File: src/rtl/dma_descriptor_issuer_if.sv
// dma_descriptor_issuer_if: queue-side and DCS-side signals of the descriptor issuer
interface dma_descriptor_issuer_if #(
    parameter int NUM_CH = 2,
    parameter int ADDR_W = 8,
    parameter int CH_W = (NUM_CH > 1) ? $clog2(NUM_CH) : 1
);
    logic [NUM_CH*112-1:0] QData;
    logic [NUM_CH-1:0] QEmpty;
    logic [NUM_CH-1:0] QPop;
    logic DcsChipSelect;
    logic DcsWrite;
    logic [ADDR_W-1:0] DcsAddress;
    logic [31:0] DcsWriteData;
    logic [3:0] DcsByteEnable;
    logic DcsRead;
    logic DcsWaitRequest;
    logic [31:0] DcsReadData;
    logic Busy;
    logic DescError;
    logic [CH_W-1:0] DescErrorCh;
    logic [NUM_CH*16-1:0] IssuedCount;
    modport master (
        input QData, QEmpty, DcsWaitRequest, DcsReadData,
        output QPop, DcsChipSelect, DcsWrite, DcsAddress, DcsWriteData, DcsByteEnable, DcsRead,
        output Busy, DescError, DescErrorCh, IssuedCount
    );
    modport slave (
        output QData, QEmpty, DcsWaitRequest, DcsReadData,
        input QPop, DcsChipSelect, DcsWrite, DcsAddress, DcsWriteData, DcsByteEnable, DcsRead,
        input Busy, DescError, DescErrorCh, IssuedCount
    );
endinterface

File: src/rtl/dma_descriptor_issuer.sv
// dma_descriptor_issuer: round-robin queue arbiter turning entries into 5-word DCS descriptors (ISSUER_STATS_EN adds per-channel issued counters)
module dma_descriptor_issuer #(
    parameter int NUM_CH = 2,
    parameter int ADDR_W = 8,
    parameter logic [63:0] STATUS_BASE = 64'h6000,
    parameter logic [63:0] STATUS_STRIDE = 64'h1000
) (
    input logic clock,
    input logic reset,
    dma_descriptor_issuer_if.master bus
);
    localparam int CH_W = (NUM_CH > 1) ? $clog2(NUM_CH) : 1;
    typedef enum logic [1:0] {IDLE, ISSUE, GAP} state_t;
    state_t state, state_n;
    logic [CH_W-1:0] last_grant, grant, cand, chan, err_ch;
    logic [2:0] word;
    logic [111:0] entry, head;
    logic found, take, accept, last_ok, issuing;
    logic [63:0] status;
    logic unused_bits;

    // round-robin search starting just after the last granted channel
    always_comb begin
        grant = last_grant;
        cand = last_grant;
        found = 1'b0;
        for (int i = 1; i <= NUM_CH; i++) begin
            cand = CH_W'((int'(last_grant) + i) % NUM_CH);
            if (!found && !bus.QEmpty[cand]) begin
                grant = cand;
                found = 1'b1;
            end
        end
    end

    assign head = bus.QData[int'(grant)*112 +: 112];
    assign take = (state == IDLE) && found && !reset;
    assign issuing = (state == ISSUE);
    assign accept = issuing && !bus.DcsWaitRequest;
    assign last_ok = accept && (word == 3'd4);

    // next state: a grant goes to ISSUE or straight to GAP when the entry is empty
    always_comb begin
        state_n = state;
        if (take)
            state_n = (head[107:105] == 3'd0) ? GAP : ISSUE;
        else if (last_ok)
            state_n = GAP;
        else if (state == GAP)
            state_n = IDLE;
    end

    // state, grant pointer, latched entry and word index
    always_ff @(posedge clock) begin
        if (reset) begin
            state <= IDLE;
            last_grant <= CH_W'(NUM_CH - 1);
            chan <= '0;
            err_ch <= '0;
            word <= '0;
            entry <= '0;
        end else begin
            state <= state_n;
            if (take) begin
                last_grant <= grant;
                chan <= grant;
                entry <= head;
                word <= '0;
                if (head[107:105] == 3'd0)
                    err_ch <= grant;
            end else if (accept) begin
                word <= word + 3'd1;
            end
        end
    end

    assign status = STATUS_BASE + 64'(chan) * STATUS_STRIDE;
    assign bus.QPop = take ? (NUM_CH'(1) << grant) : '0;
    assign bus.DcsWrite = issuing;
    assign bus.DcsChipSelect = issuing;
    assign bus.Busy = issuing;
    assign bus.DcsRead = 1'b0;
    assign bus.DcsByteEnable = issuing ? 4'hF : 4'h0;
    assign bus.DcsAddress = issuing ? ADDR_W'({chan, word, 2'b00}) : '0;
    assign bus.DcsWriteData = !issuing ? 32'd0 :
                              (word == 3'd0) ? {29'd0, entry[107:105] - 3'd1} :
                              (word == 3'd1) ? entry[63:32] :
                              (word == 3'd2) ? entry[31:0] :
                              (word == 3'd3) ? status[63:32] : status[31:0];
    assign bus.DescError = take && (head[107:105] == 3'd0);
    assign bus.DescErrorCh = err_ch;
    assign unused_bits = ^{bus.DcsReadData, entry[111:108], entry[104:64]};

`ifdef ISSUER_STATS_EN
    logic [15:0] cnt [NUM_CH];

    // saturating count of completed descriptors per channel
    always_ff @(posedge clock) begin
        for (int i = 0; i < NUM_CH; i++) begin
            if (reset)
                cnt[i] <= '0;
            else if (last_ok && int'(chan) == i && cnt[i] != 16'hFFFF)
                cnt[i] <= cnt[i] + 16'd1;
        end
    end

    for (genvar c = 0; c < NUM_CH; c++) begin : g_cnt
        assign bus.IssuedCount[c*16 +: 16] = cnt[c];
    end
`else
    assign bus.IssuedCount = '0;
`endif
endmodule

File: src/flat_wrapper.sv
// flat-port wrapper written by rule: the top's interface ports become plain ports
module dma_descriptor_issuer_flat 
#(
    parameter int NUM_CH = 2,
    parameter int ADDR_W = 8,
    parameter logic [63:0] STATUS_BASE = 64'h6000,
    parameter logic [63:0] STATUS_STRIDE = 64'h1000
)
  (clock, reset, bus_QData, bus_QEmpty, bus_DcsWaitRequest, bus_DcsReadData, bus_QPop, bus_DcsChipSelect, bus_DcsWrite, bus_DcsAddress, bus_DcsWriteData, bus_DcsByteEnable, bus_DcsRead, bus_Busy, bus_DescError, bus_DescErrorCh, bus_IssuedCount);
  dma_descriptor_issuer_if #(.NUM_CH(NUM_CH), .ADDR_W(ADDR_W)) bus_i ();
  input logic clock;
  input logic reset;
  input wire logic [$bits(bus_i.QData)-1:0] bus_QData;
  input wire logic [$bits(bus_i.QEmpty)-1:0] bus_QEmpty;
  input wire logic [$bits(bus_i.DcsWaitRequest)-1:0] bus_DcsWaitRequest;
  input wire logic [$bits(bus_i.DcsReadData)-1:0] bus_DcsReadData;
  output wire logic [$bits(bus_i.QPop)-1:0] bus_QPop;
  output wire logic [$bits(bus_i.DcsChipSelect)-1:0] bus_DcsChipSelect;
  output wire logic [$bits(bus_i.DcsWrite)-1:0] bus_DcsWrite;
  output wire logic [$bits(bus_i.DcsAddress)-1:0] bus_DcsAddress;
  output wire logic [$bits(bus_i.DcsWriteData)-1:0] bus_DcsWriteData;
  output wire logic [$bits(bus_i.DcsByteEnable)-1:0] bus_DcsByteEnable;
  output wire logic [$bits(bus_i.DcsRead)-1:0] bus_DcsRead;
  output wire logic [$bits(bus_i.Busy)-1:0] bus_Busy;
  output wire logic [$bits(bus_i.DescError)-1:0] bus_DescError;
  output wire logic [$bits(bus_i.DescErrorCh)-1:0] bus_DescErrorCh;
  output wire logic [$bits(bus_i.IssuedCount)-1:0] bus_IssuedCount;
  assign bus_i.QData = bus_QData;
  assign bus_i.QEmpty = bus_QEmpty;
  assign bus_i.DcsWaitRequest = bus_DcsWaitRequest;
  assign bus_i.DcsReadData = bus_DcsReadData;
  assign bus_QPop = bus_i.QPop;
  assign bus_DcsChipSelect = bus_i.DcsChipSelect;
  assign bus_DcsWrite = bus_i.DcsWrite;
  assign bus_DcsAddress = bus_i.DcsAddress;
  assign bus_DcsWriteData = bus_i.DcsWriteData;
  assign bus_DcsByteEnable = bus_i.DcsByteEnable;
  assign bus_DcsRead = bus_i.DcsRead;
  assign bus_Busy = bus_i.Busy;
  assign bus_DescError = bus_i.DescError;
  assign bus_DescErrorCh = bus_i.DescErrorCh;
  assign bus_IssuedCount = bus_i.IssuedCount;
  dma_descriptor_issuer #(.NUM_CH(NUM_CH), .ADDR_W(ADDR_W), .STATUS_BASE(STATUS_BASE), .STATUS_STRIDE(STATUS_STRIDE)) u_core (.clock(clock), .reset(reset), .bus(bus_i));
endmodule
File: config.mk
export PLATFORM = asap7
export DESIGN_NAME = dma_descriptor_issuer_flat
export DESIGN_NICKNAME = d
export VERILOG_FILES = /design/src/rtl/dma_descriptor_issuer_if.sv /design/src/rtl/dma_descriptor_issuer.sv /design/src/flat_wrapper.sv
export SDC_FILE = /design/constraint.sdc
export NUM_CORES = 1
export LEC_CHECK = 0
export BUFFER_PORTS_ARGS = -buffer_cell BUFx4_ASAP7_75t_R
export CAP_MARGIN = 20
export CORE_MARGIN = 1.5
export CORE_UTILIZATION = 45
export CORNER = TC
export CTS_BUF_LIST = BUFx16f_ASAP7_75t_R
export DETAILED_ROUTE_END_ITERATION = 8
export HOLD_SLACK_MARGIN = 5.0
export PLACE_DENSITY = 0.83
export SLEW_MARGIN = 25
export SYNTH_ARGS = -nofsm -noshare
export SYNTH_HDL_FRONTEND = slang
export SYNTH_SLANG_ARGS = --single-unit
File: constraint.sdc
# times in ps, capacitances in fF
create_clock -name clock -period 300 [get_ports clock]
set_input_delay 60 -clock clock [delete_from_list [all_inputs] [get_ports clock]]
set_output_delay 60 -clock clock [all_outputs]
set_load 10 [all_outputs]
==> results of run 1 <==
==> power breakdown <==
group          switching [W]  internal, W
clock network       0.000130     0.000255
logic               0.000246     0.000228
registers          0.0000413     0.000373
total               0.000418     0.000856
==> metrics by stage <==
stage	worst slack [ps]	hold WS (ps)	std cells	setup TNS [ps]
2_1_floorplan	-5.99	59.7	607	-39.1
3_3_place_gp	11.7	61.5	815	0
3_5_place_dp	9.26	61.7	815	0
4_1_cts	-29.9	31.3	849	-909
5_1_grt	-37.5	32.7	856	-1193
6_report	-25.9	33.9	856	-758
==> logic make-up (layout without fill, tap and decap cells) <==
| group | after synthesis | count (layout) | synth area share, % |
|---|---|---|---|
| compound gates | 184 | 184 | 29.4 |
| buf+inv | 110 | 269 | 12.3 |
| other cells | 1 | 37 | 0.0637 |
| xor+xnor | 3 | 3 | 0.700 |
| flops | 75 | 75 | 31.8 |
| simple gates | 198 | 198 | 25.7 |
==> layout make-up <==
type | count | share of cell area (%)
flip-flops and latches | 75 | 22.1
multi-input cells | 385 | 40.1
clock inverters | 5 | 0.295
clock buffers | 11 | 3.57
inverters | 12 | 0.605
well taps | 90 | 2.66
repair buffers | 241 | 28.9
tie cells | 37 | 1.64
==> placed cells by master (no fill, tap or decap), drive strengths merged <==
| cell | Yosys | layout |
|---|---|---|
| OA21 | 3 | 3 |
| OR2 | 1 | 1 |
| BUF | 98 | 252 |
| AND2 | 31 | 31 |
| OAI21 | 2 | 2 |
| DFFHQN | 75 | 75 |
| AND4 | 2 | 2 |
| XNOR2 | 3 | 3 |
| OAI22 | 27 | 27 |
| OA211 | 73 | 73 |
| OR4 | 2 | 2 |
| AO21 | 73 | 73 |
| AOI21 | 4 | 4 |
| NAND3 | 1 | 1 |
| AND5 | 1 | 1 |
| NOR2 | 7 | 7 |
| OR3 | 6 | 6 |
| INV | 12 | 17 |
| AOI211 | 2 | 2 |
| AND3 | 74 | 74 |
| NAND2 | 73 | 73 |
| TIELO | 1 | 37 |
==> cell usage after synthesis, types with 4 or more instances <==
library cell / instances
BUFx2: 79
DFFHQNx1: 75
AND3x1: 74
OA211x2: 73
AO21x1: 72
NAND2x1: 71
AND2x2: 31
OAI22x1: 27
BUFx3: 10
INVx1: 10
NOR2x1: 7
BUFx6f: 6
OR3x1: 6
AOI21x1: 4
==> flip-flops by register name (all words and copies together) (netlist names) <==
name,count
u_core.entry,67
u_core.word,3
u_core.state,2
u_core.bus.DescErrorCh,1
u_core.chan,1
u_core.last_grant,1
==> how the worst max path moves through the flow <==
stage / startpoint / endpoint
floorplan: u_core.word[2] / bus_DcsWriteData[28]
global placement: bus_QEmpty[0] / bus_DescError
detailed placement: u_core.state[0] / bus_DcsWriteData[4]
CTS: u_core.word[1] / bus_DcsWriteData[3]
global route: u_core.word[1] / bus_DcsWriteData[2]
finish: u_core.word[1] / bus_DcsWriteData[3]
==> critical path: stages, from the launching register on <==
cell and delay (ps):
DFFHQNx1 60, INVx1 16, OR3x2 47, BUFx6f 28
OAI22x1 16, AND2x2 25, BUFx6f 22
==> what timing repair did <==
| action | CTS | global route |
|---|---|---|
| pin swaps | 26 | 6 |
| gates resized for setup | 108 | 10 |
| gates cloned | 5 | 0 |
| hold buffers | 0 | 0 |
| endpoints found under the setup margin | 42 | 43 |
| setup buffers | 13 | 7 |
==> routing by layer <==
layer / wire length (um) / up-vias
M7: 0 / -
M6: 0 / 0
M5: 141 / 0
M4: 242 / 123
M3: 899 / 441
M2: 710 / 3081
M1: - / 2326
==> results.cfg, run 1 <==
[outcome]
outcome = complete, but fails checks
violations = setup timing

[timing]
hold_viol_final = 0
fmax_mhz = 3070
setup_viol_count_final = 41
worstMarginPinSlew_ps = 109
drv_slew = 0
fin_crit_ps = 326
clock_skew_ps = 4.48
period_share_pct = 109
grt_setup_unrepaired = true
postLayoutSetupSlackWorst_ps = -25.9
relSlewSlack_pct = 65.9

[global_routing]
grt_use_m2_pct = 20.5
overflow = 0
grt_pass1_wl_um = 2950
gr-usage-m3_pct = 18.8
grtUsagem4_pct = 4.68
grt_pass1_vias = 5714
gr-max-usage-layer = M2
gr-usage-all-layers_pct = 9.92
grt_max_degree = 49

[critical_path]
cp-start-kind = register
cp.required_ps = 240
ff2ff_setup_slack_ps = 27
reg2reg_from = u_core.last_grant
crit_arrival_ps = 266
reg2reg_depth = 6
r2r-end = u_core.entry[21]
worstPathMaxFanout = 7
setup.worst_path.end_class = output pin
worstSetupPathType = reg -> out

[synth]
avgSynthCellArea_um2 = 0.120
synth.ff_latch_count = 75
yosys_most_used_dff = DFFHQNx1
synth_area_um2 = 68.7
synthCells = 571
yosysWarningCount = 1
synth_top_cell_area_share_pct = 31.8
ys_seq_area_share_pct = 31.8
ys_async_sr_fraction_pct = 0
synth.area.top_cells = DFFHQNx1 32%, OA211x2 12%, AND3x1 9.4%, AO21x1 9.2%, NAND2x1 9.0%
synth_top_cell_by_area = DFFHQNx1
netlist-cell-type-count = 29

[pwr]
peakVddDrop_mv = 4.00
leakagePower_nw = 108
power.total_w = 0.00127
power_density_nw_per_um2 = 12900

[drt]
route.detailed.drc = 0
wirelength_um = 1990
drtPass1Iterations = 4
viasPerCell = 6.98
wire_per_inst_um = 2.33
drt_iter0_drc = 197
drtAntennaViolNets = 0
vias = 5971

[floorplanning]
die_width_um = 15.4
die_h_um = 15.4
die_area_um2 = 236
start_util_pct = 45.9
core_region_area_um2 = 150
ios = 345
num_rows = 45

[cells_and_area]
layout.nets = 1022
final_util_pct = 66.0
regArea_um2 = 21.9
multiInputGateArea_um2 = 39.6
drive_above_1_share_pct = 49.5
fin_area_um2 = 98.8
diodes = 0
fill_cells = 709
area_growth_pct = 43.7

[place]
gp_congestion = 0.537
portBuffers = 185
dpl-instance-area_um2 = 88.3
dp_hpwl_um = 1440

[clock_network]
cts_inserted_buffers = 9
cts_sinks = 75
clk_latency_ps = 48
cts_tree = done
cts.clk_slew.worst_paths_ps = 11
h-tree-depth = 3
root_buffer = BUFx16f
cts_buffer_depth = 2

[min_path]
min_path_cells = 2
hold_path.class = in -> reg
worstHoldStart = reset
min_to = u_core.state[1]

[job]
max-cap-violations = 0
No activity file was read; power rests on OpenSTA's default activity.
==> run 2, diff against run 1 <==
--- a/config.mk
+++ b/config.mk
@@ -14,6 +14,7 @@
 export DETAILED_ROUTE_END_ITERATION = 8
 export HOLD_SLACK_MARGIN = 5.0
 export PLACE_DENSITY = 0.83
+export REMOVE_ABC_BUFFERS = 1
 export SLEW_MARGIN = 25
 export SYNTH_ARGS = -nofsm -noshare
 export SYNTH_HDL_FRONTEND = slang
==> run 2 against run 1 <==
The flow still finishes with violations (setup timing). Final cell count shrank 1.8%. Clock skew shrank 0.21 ps. Clock-buffer cell count is the same. Worst setup slack lost 2.0 ps. Critical endpoint is now bus_DcsWriteData[21]. Largest cell class unchanged. Largest power group unchanged. Highest routed layer unchanged.
==> results.cfg, run 2 (same netlist as run 1, synthesis figures left out) <==
[outcome]
outcome = complete, but fails checks
violations = setup timing

[timing]
fin_crit_ps = 328
worstMarginPinSlew_ps = 134
fmax_mhz = 3050
grt_setup_unrepaired = true
hold_slack_ps = 34.4
setup_viol_count_final = 39
clock_skew_ps = 4.27
postLayoutSetupSlackWorst_ps = -28.0
hold_viol_final = 0
relSlewSlack_pct = 58.1
period_share_pct = 109
drv_slew = 0

[critical_path]
cp-start-kind = register
cpLargestDelayFamily = buffers and inverters
crit_arrival_ps = 268
reg2reg_from = u_core.last_grant
worstPathMaxFanout = 7
cp.required_ps = 240
setup.worst_path.end_class = output pin
worstSetupPathType = reg -> out
cpPeakStageDelay_ps = 61
path_buf_inv = 3
worstPathCellList = INVx1 -> OR3x2 -> BUFx4f -> OAI22x1 -> AND2x2 -> BUFx6f
crit_start = u_core.word[1]
slowest_stage = DFFHQNx1

[clock_network]
h-tree-depth = 3
cts_hold_buf = 0
cts.clk_slew.worst_paths_ps = 13
root_buffer = BUFx16f
clk_latency_ps = 47
cts_buffer_depth = 2
cts_tree = done
cts_sinks = 75
cts_inserted_buffers = 9

[drt]
wirelength_um = 1750
wire_per_inst_um = 2.08
drtPass1Iterations = 4
drt_iter0_drc = 130
drtAntennaViolNets = 0
route.detailed.drc = 0
viasPerCell = 6.88
vias = 5783

[place]
dp_hpwl_um = 1320
dpl-instance-area_um2 = 86.9
gp_congestion = 0.520
portBuffers = 185

[pwr]
p_comb_share_pct = 36.9
power.net_switching_w = 0.000405
power_density_nw_per_um2 = 13300
p_int_w = 0.000853
peakVddDrop_mv = 4.16
clkPwrFrac_pct = 30.2
leakagePower_nw = 97.6
switching_share_pct = 32.2
seqPwrFrac_pct = 32.9

[floorplanning]
num_rows = 45
core_region_area_um2 = 150
die_width_um = 15.4
ios = 345
start_util_pct = 45.9
die_h_um = 15.4
die_area_um2 = 236

[min_path]
hold_path.class = in -> reg
worstHoldStart = reset

[cells_and_area]
diodes = 0
largest_register = u_core.entry
top_regs = u_core.entry (67), u_core.word (3), u_core.state (2)
mostFrequentLayoutCells = 144 x BUFx4, 74 x DFFHQNx1, 73 x OA211x2, 73 x AND3x1, 71 x AO21x1
fin_area_um2 = 94.8
largest_reg_flops = 67
final_common_cell = BUFx4
drive_above_1_share_pct = 48.6
fill_cells = 734
layout.nets = 1008
area_growth_pct = 38.0

[global_routing]
grt_max_degree = 83
gr-usage-all-layers_pct = 8.72
overflow = 0
grt_pass1_vias = 5490
grt_pass1_wl_um = 2670

[job]
max-cap-violations = 0
==> run 2: cell types whose count changed in the layout (fill, tap and decap cells not counted), sizes merged <==
cell	previous run	this run
INV	17	16
BUF	252	238
==> run 2: layer usage <==
layer	share of wire (%)	track usage (%)	vias up	wire length, um
M1	-	-	2297	-
M2	34	17.7	2937	592
M3	45	16.6	424	796
M4	13	4.82	125	230
M5	7.5	3.70	0	132
M6	0	0	0	0
M7	0	0	-	0
==> run 2: final timing paths <==
path              depth (start not counted)                    to  slack [ps]
setup / recovery                          6  bus_DcsWriteData[21]         -28
hold / removal                            2       u_core.state[1]          34
setup reg to reg                          7      u_core.entry[15]           6
hold reg to reg                           1     u_core.entry[107]          65
==> run 2: cell type report <==
| cell class | count | area [um^2] | area share [%] |
|---|---|---|---|
| inverters | 12 | 0.583 | 0.615 |
| well taps | 90 | 2.62 | 2.77 |
| clock inverters | 4 | 0.248 | 0.261 |
| clock buffers | 11 | 3.53 | 3.72 |
| flip-flops and latches | 75 | 21.9 | 23.1 |
| repair buffers | 227 | 25.7 | 27.1 |
| tie cells | 37 | 1.62 | 1.71 |
| multi-input cells | 385 | 38.7 | 40.8 |
==> run 2: timing repair <==
action,4_1_cts,5_1_grt
gates resized for setup,88,21
setup buffers,7,6
cloned,2,1
endpoints found under the setup margin,42,46
pin swaps,26,6
==> run 2: per-stage QoR <==
step	instances	util, %	total power (W)	setup WS, ps	setup TNS (ps)
2_1_floorplan	509	-	0.000769	-355	-33730
3_3_place_gp	810	58.1	0.000849	10.5	0
3_5_place_dp	810	58.1	0.000855	7.48	0
4_1_cts	834	62.5	0.00125	-29.5	-611
5_1_grt	841	63.4	0.00129	-35.6	-1088
6_report	841	63.4	0.00126	-28.0	-794
==> run 2: power by group through the flow <==
stage | combinational, W | clock [W] | sequential (W)
global placement | 0.000430 | 0 | 0.000419
detailed placement | 0.000434 | 0 | 0.000420
finish | 0.000464 | 0.000380 | 0.000414
CTS | 0.000451 | 0.000383 | 0.000414
global route | 0.000482 | 0.000393 | 0.000416
floorplan | 0.000352 | 0 | 0.000417
==> run 3, diff against run 2 <==
--- a/config.mk
+++ b/config.mk
@@ -7,13 +7,13 @@
 export LEC_CHECK = 0
 export BUFFER_PORTS_ARGS = -buffer_cell BUFx4_ASAP7_75t_R
 export CAP_MARGIN = 20
-export CORE_MARGIN = 1.5
+export CORE_MARGIN = 0.75
 export CORE_UTILIZATION = 45
 export CORNER = TC
 export CTS_BUF_LIST = BUFx16f_ASAP7_75t_R
 export DETAILED_ROUTE_END_ITERATION = 8
 export HOLD_SLACK_MARGIN = 5.0
-export PLACE_DENSITY = 0.83
+export PLACE_DENSITY = 0.85
 export REMOVE_ABC_BUFFERS = 1
 export SLEW_MARGIN = 25
 export SYNTH_ARGS = -nofsm -noshare
==> run 3 against run 2 <==
The flow still finishes with violations (setup timing). Maximum frequency shrank 1.2%. Total power grew 2.5%. Critical path depth is the same. Register-to-register slack gained 9 ps. First-iteration DRC count shrank 6.2%. Sequential cell count is the same. Largest cell class unchanged. Largest power group unchanged. Highest routed layer unchanged.
==> results.cfg, run 3 (same netlist as run 1, synthesis figures left out) <==
[place]
dp_hpwl_um = 1240
gp_congestion = 0.537
placed_cells = 814
portBuffers = 185
pre_cts_ws_ps = 5.98

[timing]
drv_slew = 0
postLayoutSetupSlackWorst_ps = -32.1
period_share_pct = 111
relSlewSlack_pct = 66.2
clock_skew_ps = 3.09
hold_slack_ps = 35.2
fmax_mhz = 3010
setup_viol_count_final = 41
hold_viol_final = 0
fin_crit_ps = 332
worstMarginPinSlew_ps = 108
grt_setup_unrepaired = true

[critical_path]
path_buf_inv = 4
crit_arrival_ps = 272
cp.depth = 6
reg2reg_depth = 7
cpLargestDelayFamily = buffers and inverters
worstSetupPathType = reg -> out
slowest_stage = DFFHQNx1
cp-start-kind = register
worstPathMaxFanout = 22
cp.required_ps = 240
worstPathCellList = INVx2 -> NAND2x1 -> INVx1 -> BUFx5 -> AND2x2 -> BUFx6f
cpPeakStageDelay_ps = 62
setup.worst_path.end_class = output pin

[cells_and_area]
largest_register = u_core.entry
final_util_pct = 63.7
diodes = 0
mostFrequentLayoutCells = 143 x BUFx4, 74 x DFFHQNx1, 73 x OA211x2, 73 x AND3x1, 71 x AO21x1
top_regs = u_core.entry (67), u_core.word (3), u_core.state (2)
area_growth_pct = 38.8
drive_above_1_share_pct = 49.2
largest_reg_flops = 67
final_common_cell = BUFx4
instances_no_fill = 848
layout.nets = 1014

[clock_network]
root_buffer = BUFx16f
clk_latency_ps = 47
h-tree-depth = 3
cts.clk_slew.worst_paths_ps = 11
cts_inserted_buffers = 9
cts_hold_buf = 0
cts_tree = done
cts_sinks = 75
cts_buffer_depth = 2

[global_routing]
grt_pass1_wl_um = 2690
gr-usage-all-layers_pct = 10.7
grt_max_degree = 40
grt_pass1_vias = 5757
overflow = 0

[floorplanning]
ios = 345
num_rows = 45
start_util_pct = 45.9
core_region_area_um2 = 150
die_area_um2 = 192
die_width_um = 13.9
die_h_um = 13.9

[min_path]
min_path_cells = 2
hold_path.class = in -> reg

[outcome]
violations = setup timing
outcome = complete, but fails checks

[drt]
route.detailed.drc = 0
viasPerCell = 6.97
vias = 5909
drtPass1Iterations = 3
wire_per_inst_um = 2.01
wirelength_um = 1700
drtAntennaViolNets = 0
drt_iter0_drc = 122

[pwr]
power_density_nw_per_um2 = 13500
peakVddDrop_mv = 6.14
leakagePower_nw = 98.0

[job]
max-cap-violations = 0
==> run 3: final timing paths <==
| path | start | end | slack, ps |
|---|---|---|---|
| setup / recovery | u_core.state[0] | bus_DcsWriteData[3] | -32 |
| setup reg to reg | u_core.state[0] | u_core.entry[38] | 16 |
| hold reg to reg | u_core.entry[107] | u_core.entry[107] | 62 |
| hold / removal | reset | u_core.state[1] | 35 |
==> run 3: timing repair <==
action                     CTS  global route
hold endpoints to repair     0             0
gates cloned                 2             0
gates resized for setup     98            12
setup endpoints to repair   42            42
pin swaps                    6             4
setup buffers               12             5
==> run 3: through the flow <==
| stage | power [W] | setup TNS [ps] | cell area, um^2 |
|---|---|---|---|
| 5_1_grt | 0.00132 | -1162 | 95.4 |
| 3_5_place_dp | 0.000856 | 0 | 87.0 |
| 4_1_cts | 0.00128 | -942 | 94.4 |
| 2_1_floorplan | 0.000769 | -33730 | 62.4 |
| 3_3_place_gp | 0.000850 | 0 | 87.0 |
| 6_report | 0.00129 | -850 | 95.4 |
==> run 3: layer usage <==
| metal | routed length (um) | track usage [%] |
|---|---|---|
| M2 | 634 | 23.2 |
| M3 | 791 | 20.5 |
| M4 | 203 | 5.27 |
| M5 | 73 | 3.08 |
| M6 | 0 | 0 |
| M7 | 0 | 0 |
==> run 3: where the power goes <==
group	internal (W)	switching [W]	leakage, nW	total, W
Sequential	0.000373	0.0000410	17.0	0.000414
Combinational	0.000226	0.000241	74.5	0.000466
Clock	0.000277	0.000133	6.42	0.000410
==> run 3: area by class of cell <==
class                   count  area, um^2
tie cells                  37        1.62
multi-input cells         385        38.7
repair buffers            233        25.8
clock inverters             4       0.277
flip-flops and latches     75        21.9
fillers                   736        54.2
inverters                  12       0.583
well taps                  90        2.62
clock buffers              12        3.85
